File: src/rtl/hist_equalizer.sv
// Histogram equaliser: builds a 256-entry mapping LUT from the streamed cumulative histogram,
// swaps it in at frame start and remaps grey pixels. Optional feature macro: HIST_EQ_BYPASS_EN.
module hist_equalizer #(
    parameter int TOTAL_LOG2 = 10,
    parameter int CUM_W      = 20
) (
    input  logic             iPclk,
    input  logic             iRST,
    input  logic             Fval,
    input  logic             Dval,
    input  logic [11:0]      Grey,
    input  logic             iCum_Valid,
    input  logic [7:0]       iCum_Bin,
    input  logic [CUM_W-1:0] iCum,
`ifdef HIST_EQ_BYPASS_EN
    input  logic             iBypass,
`endif
    output logic             oDval,
    output logic [11:0]      oGrey_Eq,
    output logic [15:0]      oWr1_Data,
    output logic [15:0]      oWr2_Data,
    output logic             oLut_Valid,
    output logic             oLoad_Err
);

    typedef enum logic [1:0] {
        ST_IDLE  = 2'd0,
        ST_LOAD  = 2'd1,
        ST_READY = 2'd2
    } state_t;

    localparam logic [CUM_W+7:0] ENTRY_MAX = (CUM_W+8)'(255);

    state_t           state_q, state_d;
    logic [7:0]       exp_bin_q, exp_bin_d;
    logic             fval_q, fval_d;
    logic             wr_en_q, wr_en_d;
    logic [7:0]       wr_addr_q, wr_addr_d;
    logic [7:0]       wr_data_q, wr_data_d;
    logic             active_q, active_d;
    logic             lut_valid_q, lut_valid_d;
    logic             load_err_q, load_err_d;
    logic             dval1_q, dval1_d, dval2_q, dval2_d, dval_o_q, dval_o_d;
    logic [11:0]      grey1_q, grey1_d, grey2_q, grey2_d, grey_eq_q, grey_eq_d;
    logic             byp1_q, byp1_d, byp2_q, byp2_d;
    logic             use_lut2_q, use_lut2_d;
    logic [7:0]       lut_rd_q, lut_rd_d;
    logic [15:0]      wr1_q, wr1_d, wr2_q, wr2_d;
    logic [7:0]       lut_mem [0:511];

    logic             fval_rise_s, bin_match_s, last_bin_s;
    logic             wr_en_s, abort_s, swap_s, byp_s;
    logic [CUM_W+7:0] prod_s, scaled_s;
    logic [7:0]       entry_s;

`ifdef HIST_EQ_BYPASS_EN
    assign byp_s = iBypass;
`else
    assign byp_s = 1'b0;
`endif

    assign fval_rise_s = Fval & ~fval_q;
    assign bin_match_s = iCum_Valid & (iCum_Bin == exp_bin_q);
    assign last_bin_s  = bin_match_s & (exp_bin_q == 8'd255);

    // Truncating scale of the cumulative count to 0..255 with saturation
    always_comb begin
        prod_s   = {8'd0, iCum} * {{CUM_W{1'b0}}, 8'd255};
        scaled_s = prod_s >> TOTAL_LOG2;
        if (scaled_s > ENTRY_MAX) begin
            entry_s = 8'hFF;
        end else begin
            entry_s = scaled_s[7:0];
        end
    end

    // Load FSM next state; a bin-255 word beats a coincident Fval rise
    always_comb begin
        state_d   = state_q;
        exp_bin_d = exp_bin_q;
        case (state_q)
            ST_IDLE: begin
                if (iCum_Valid && (iCum_Bin == 8'd0)) begin
                    state_d   = ST_LOAD;
                    exp_bin_d = 8'd1;
                end else begin
                    exp_bin_d = 8'd0;
                end
            end
            ST_LOAD: begin
                if (last_bin_s) begin
                    state_d   = ST_READY;
                    exp_bin_d = 8'd0;
                end else if (fval_rise_s || iCum_Valid && !bin_match_s) begin
                    state_d   = ST_IDLE;
                    exp_bin_d = 8'd0;
                end else if (bin_match_s) begin
                    exp_bin_d = exp_bin_q + 8'd1;
                end else begin
                    exp_bin_d = exp_bin_q;
                end
            end
            ST_READY: begin
                if (fval_rise_s) begin
                    state_d = ST_IDLE;
                end else begin
                    state_d = ST_READY;
                end
                exp_bin_d = 8'd0;
            end
            default: begin
                state_d   = ST_IDLE;
                exp_bin_d = 8'd0;
            end
        endcase
    end

    // Load FSM outputs
    always_comb begin
        wr_en_s = 1'b0;
        abort_s = 1'b0;
        swap_s  = 1'b0;
        case (state_q)
            ST_IDLE:  wr_en_s = iCum_Valid & (iCum_Bin == 8'd0);
            ST_LOAD: begin
                wr_en_s = last_bin_s | (bin_match_s & ~fval_rise_s);
                abort_s = ~last_bin_s & (fval_rise_s | (iCum_Valid & ~bin_match_s));
            end
            ST_READY: swap_s = fval_rise_s;
            default:  wr_en_s = 1'b0;
        endcase
    end

    // Bank control, write staging and the pixel pipeline
    always_comb begin
        fval_d      = Fval;
        wr_en_d     = wr_en_s;
        wr_addr_d   = iCum_Bin;
        wr_data_d   = entry_s;
        active_d    = swap_s ? ~active_q : active_q;
        lut_valid_d = swap_s | lut_valid_q;
        if (swap_s) begin
            load_err_d = 1'b0;
        end else begin
            load_err_d = load_err_q | abort_s;
        end
        dval1_d    = Dval;
        grey1_d    = Grey;
        byp1_d     = byp_s;
        dval2_d    = dval1_q;
        grey2_d    = grey1_q;
        byp2_d     = byp1_q;
        // Valid flag is sampled with the read so in-flight pixels keep their bank's meaning
        use_lut2_d = lut_valid_q;
        lut_rd_d   = lut_mem[{active_q, grey1_q[11:4]}];
        dval_o_d   = dval2_q;
        if (!dval2_q) begin
            grey_eq_d = 12'd0;
        end else if (use_lut2_q && !byp2_q) begin
            grey_eq_d = {lut_rd_q, lut_rd_q[7:4]};
        end else begin
            grey_eq_d = grey2_q;
        end
        wr1_d = {1'b0, grey_eq_d[11:7], grey_eq_d[11:2]};
        wr2_d = {1'b0, grey_eq_d[6:2], grey_eq_d[11:2]};
    end

    // State and pipeline registers
    always_ff @(posedge iPclk or posedge iRST) begin
        if (iRST) begin
            state_q     <= ST_IDLE;
            exp_bin_q   <= 8'd0;
            fval_q      <= 1'b0;
            wr_en_q     <= 1'b0;
            wr_addr_q   <= 8'd0;
            wr_data_q   <= 8'd0;
            active_q    <= 1'b0;
            lut_valid_q <= 1'b0;
            load_err_q  <= 1'b0;
            dval1_q     <= 1'b0;
            grey1_q     <= 12'd0;
            byp1_q      <= 1'b0;
            dval2_q     <= 1'b0;
            grey2_q     <= 12'd0;
            byp2_q      <= 1'b0;
            use_lut2_q  <= 1'b0;
            lut_rd_q    <= 8'd0;
            dval_o_q    <= 1'b0;
            grey_eq_q   <= 12'd0;
            wr1_q       <= 16'd0;
            wr2_q       <= 16'd0;
        end else begin
            state_q     <= state_d;
            exp_bin_q   <= exp_bin_d;
            fval_q      <= fval_d;
            wr_en_q     <= wr_en_d;
            wr_addr_q   <= wr_addr_d;
            wr_data_q   <= wr_data_d;
            active_q    <= active_d;
            lut_valid_q <= lut_valid_d;
            load_err_q  <= load_err_d;
            dval1_q     <= dval1_d;
            grey1_q     <= grey1_d;
            byp1_q      <= byp1_d;
            dval2_q     <= dval2_d;
            grey2_q     <= grey2_d;
            byp2_q      <= byp2_d;
            use_lut2_q  <= use_lut2_d;
            lut_rd_q    <= lut_rd_d;
            dval_o_q    <= dval_o_d;
            grey_eq_q   <= grey_eq_d;
            wr1_q       <= wr1_d;
            wr2_q       <= wr2_d;
        end
    end

    // Shadow-bank write; the active bank is never the target
    always_ff @(posedge iPclk) begin
        if (wr_en_q) begin
            lut_mem[{~active_q, wr_addr_q}] <= wr_data_q;
        end
    end

    assign oDval      = dval_o_q;
    assign oGrey_Eq   = grey_eq_q;
    assign oWr1_Data  = wr1_q;
    assign oWr2_Data  = wr2_q;
    assign oLut_Valid = lut_valid_q;
    assign oLoad_Err  = load_err_q;

endmodule

File: config.mk
export PLATFORM = ihp-sg13g2
export DESIGN_NAME = hist_equalizer
export DESIGN_NICKNAME = d
export VERILOG_FILES = /design/src/rtl/hist_equalizer.sv
export SDC_FILE = /design/constraint.sdc
export NUM_CORES = 2
export LEC_CHECK = 0
export BUFFER_PORTS_ARGS = -buffer_cell sg13g2_buf_4
export CORE_ASPECT_RATIO = 1.5
export CORE_UTILIZATION = 35
export DETAILED_ROUTE_END_ITERATION = 6
export GPL_ROUTABILITY_DRIVEN = 0
export PLACE_DENSITY = 0.49
export SLEW_MARGIN = 5
export SYNTH_ARGS = -nofsm -noshare
export SYNTH_HDL_FRONTEND = slang
export SYNTH_SLANG_ARGS = --single-unit
File: constraint.sdc
create_clock -name iPclk -period 6.7 [get_ports iPclk]
set_input_delay 0.67 -clock iPclk [delete_from_list [all_inputs] [get_ports iPclk]]
set_output_delay 0.67 -clock iPclk [all_outputs]
set_load 0.05 [all_outputs]
==> results.md <==
- Status: complete, but fails checks
- Failing checks: fanout limit
- Synth cell types: 41
- Post-DP HPWL: 613000 um
- Max Root-Sink Buffers: 5
- Vias: 113619
- Initial Util: 35.1%
- R2R depth: 11
- Clk Tree Root Cell: buf_16
- # Taps: 0
- Max incr delay on CP: 0.37 ns
- # rows: 329
- First-pass iteration count of the detailed router: 6
- Most area-consuming cells after synthesis: dfrbpq_1 56%, mux2_1 21%, mux4_1 14%
- Critical Path End Type: flip-flop
- Vias in the first global route: 124075
- Critical path launch point type: input port
- DRT iter0 DRCs: 5241
- Seq cells post-synth: 4175
- Worst R2R Setup Slack: 2.96 ns
- Number of port buffers: 89
- Gr usage total: 9.33%
- Setup bufs post-CTS: 0
- Worst Hold Path Cells: 0
- Tmin final: 3.84 ns
- GRT Residual Overflow: 0
- Final worst path period share: 57.3%
- CTS tree: built
- Mapped cell area: 362000 um2
- Main flop type after synthesis: dfrbpq_1
- Clock sinks: 4175
- Max VDD drop: 0.00675 V
- Worst flop-to-flop path startpoint: grey1_q[5]$_DFF_PP0_
- Core area: 1030000 um2
- Avg Inst Size Synth: 27.1 um2
- Slew HR: 36.3%
- IO Pins: 92
- CTS resizes: 0
- Setup violators final: 0
- Pin count of the biggest net entering global routing: 17
- Total Routed Length: 820000 um
- Post-route ant nets: 0
- Residual DRC: 0
- PD cells: 144 nW/um2
- CTS Buf Count: 719
- Most used cell, CP: a221oi_1
- Leading area contributor after synthesis: dfrbpq_1
- Maximum clock rate: 260 MHz
- RSZ-0062 raised after global routing: false
- Vias per cell: 6.31
- Delay-heaviest family, CP: compound AO/OA/AOI/OAI gates
- Drt wl/cell: 45.5 um
- Max-fanout violation count: 10
- Critical-path maximum fanout: 8
- CP Depth: 19
- Share of cells above drive strength 1: 5.34%
- Sequential share of the synthesized area: 56.5%
- DIE AREA: 1110000 um2
- Yosys top cell area share: 56.5%
- Total power draw: 0.0612 W
- Die X: 866 um
- Syn Inst Count: 13390
- First-pass GRT wire length: 1140000 um
- Max Slew Vio Count: 0
- Setup TNS: 0 ns
- Synth Warn #: 1
- Leakage dissipation: 40700 nW
- Initial antenna violation count: 58
- Final hold viol count: 0
- # H-tree levels: 7
- Setup CP Type: input port to flip-flop
- DIE HEIGHT: 1280 um
- Final Hold Slack: 0.192 ns
- Crit path buf inv count: 3
- Max Cap Viol: 0
- Critical-path top delay cell: xnor2_1
- Area grow syn2layout: 17.0%
- Critical R2R Capture: lut_rd_q[4]$_DFF_PP0_
- Clock Skew: 0.0255 ns
- CP Data Required Time: 7.17 ns
- Tightest Hold Check Type: flip-flop to flip-flop
- Skew-Pair Late Insertion Delay: 0.60 ns
- Synth top cells by count: 4175 x dfrbpq_1, 4175 x mux2_1, 1602 x buf_1
- Worst EP arrival: 4.32 ns
- Setup crit start: iCum[5]
- Clk pin slew, worst setup/hold paths: 0.02 ns
- Crit path cell chain: buf_4 -> buf_1 -> buf_1 -> xnor2_1 -> xnor2_1 -> a221oi_1 -> a21o_1 -> a21o_1 -> nand4_1 -> xor2_1 -> a22oi_1 -> a221oi_1 -> nor4_1 -> or3_1 -> a221oi_1 -> o21ai_1 -> a221oi_1 -> and4_1 -> nand2_2
- Critical Path Sink: wr_data_q[3]$_DFF_PP0_
- Worst Tran Pin Value: 1.60 ns
- # nets final: 18023
## cell usage in the layout (no fill, tap or decap), types with 13 or more instances in the layout
cell type	instances
a21oi_1	147
nand2b_1	52
buf_1	1282
nor3_1	44
buf_4	97
mux2_1	4175
a22oi_1	38
dfrbpq_1	4175
antennanp	21
nand2_1	401
or3_1	18
dlygate4sd3_1	22
buf_2	88
a21o_1	41
nor2_1	458
xnor2_1	153
mux4_1	1320
a221oi_1	30
tiehi	4096
nand3_1	84
inv_1	44
and2_1	61
nand4_1	34
xor2_1	33
nand2_2	13
or2_1	30
nor2b_1	56
buf_16	730
o21ai_1	176
nor4_1	19
## power by group
group | switching [W] | total (W) | internal (W)
logic | 0.00182 | 0.00331 | 0.00148
clock network | 0.00813 | 0.0240 | 0.0158
registers | 0.0000397 | 0.0338 | 0.0338
total | 0.00999 | 0.0612 | 0.0511
## logic make-up (layout without fill, tap and decap cells)
kind of cell	after synthesis	count (layout)	synth area share, %
multiplexers	5495	5495	34.8
flip-flops	4175	4175	56.5
buffers and inverters	1772	2273	3.79
AND/OR/NAND/NOR	1326	1326	3.01
AO/OA/AOI/OAI	434	434	1.19
XOR/XNOR	186	186	0.745
other	2	4119	0.00401
## flip-flops by register name (all words and copies together), names as in the netlist, 2 cells and up
signal and flops:
exp_bin_q 8, lut_mem 4096, wr_data_q 8, state_q 2
lut_rd_q 8, wr_addr_q 8, grey2_q 12, oGrey_Eq 11
grey1_q 12
## worst reg2reg max path, delay by kind of cell, from the launching register on
kind            cells  stage delay [ns]
buf+inv             5             1.49
mux                 4             0.93
flops               1             0.78
compound gates      1             0.32
simple gates        1             0.07
## how the worst min path moves through the flow
stage	end	slack [ns]	from
2_1_floorplan	dval2_q$_DFF_PP0_	0.18	dval1_q$_DFF_PP0_
3_3_place_gp	grey2_q[1]$_DFF_PP0_	0.19	grey1_q[1]$_DFF_PP0_
3_5_place_dp	grey2_q[3]$_DFF_PP0_	0.19	grey1_q[3]$_DFF_PP0_
4_1_cts	state_q[0]$_DFFE_PP0P_	0.1	iCum_Valid
5_1_grt	state_q[0]$_DFFE_PP0P_	0.06	iCum_Valid
6_report	grey2_q[2]$_DFF_PP0_	0.19	grey1_q[2]$_DFF_PP0_
## repair_timing
action | in CTS | in global routing
endpoints found under the hold margin | 22 | 0
hold buffers | 22 | 0
setup endpoints to repair | 0 | 0
## per-stage QoR
step	area, um2	setup WS [ns]	util (%)	instances
floorplan	392000	3.50	-	17486
global placement	390000	2.16	37.8	17233
detailed placement	390000	2.27	37.8	17235
CTS	424000	2.70	41.0	17987
global route	424000	2.46	41.1	17995
finish	424000	2.86	41.1	18008
## layer usage
| metal | up-vias | wire, um | GRT usage, % |
|---|---|---|---|
| Metal1 | 58691 | - | - |
| Metal2 | 53784 | 451000 | 23.1 |
| Metal3 | 1114 | 357000 | 14.8 |
| Metal4 | 30 | 11800 | 0.139 |
| Metal5 | - | 234 | 0 |
## layout make-up
class | instances | area (um2)
Fill cell | 59008 | 608000
Sequential cell | 4175 | 205000
Multi-Input combinational cell | 7441 | 144000
Clock buffer | 729 | 33100
Tie cell | 4098 | 29700
Timing Repair Buffer | 1497 | 12100
Inverter | 46 | 256
Antenna cell | 21 | 114
Clock inverter | 1 | 5.44
(Power assumes the default switching activity.)
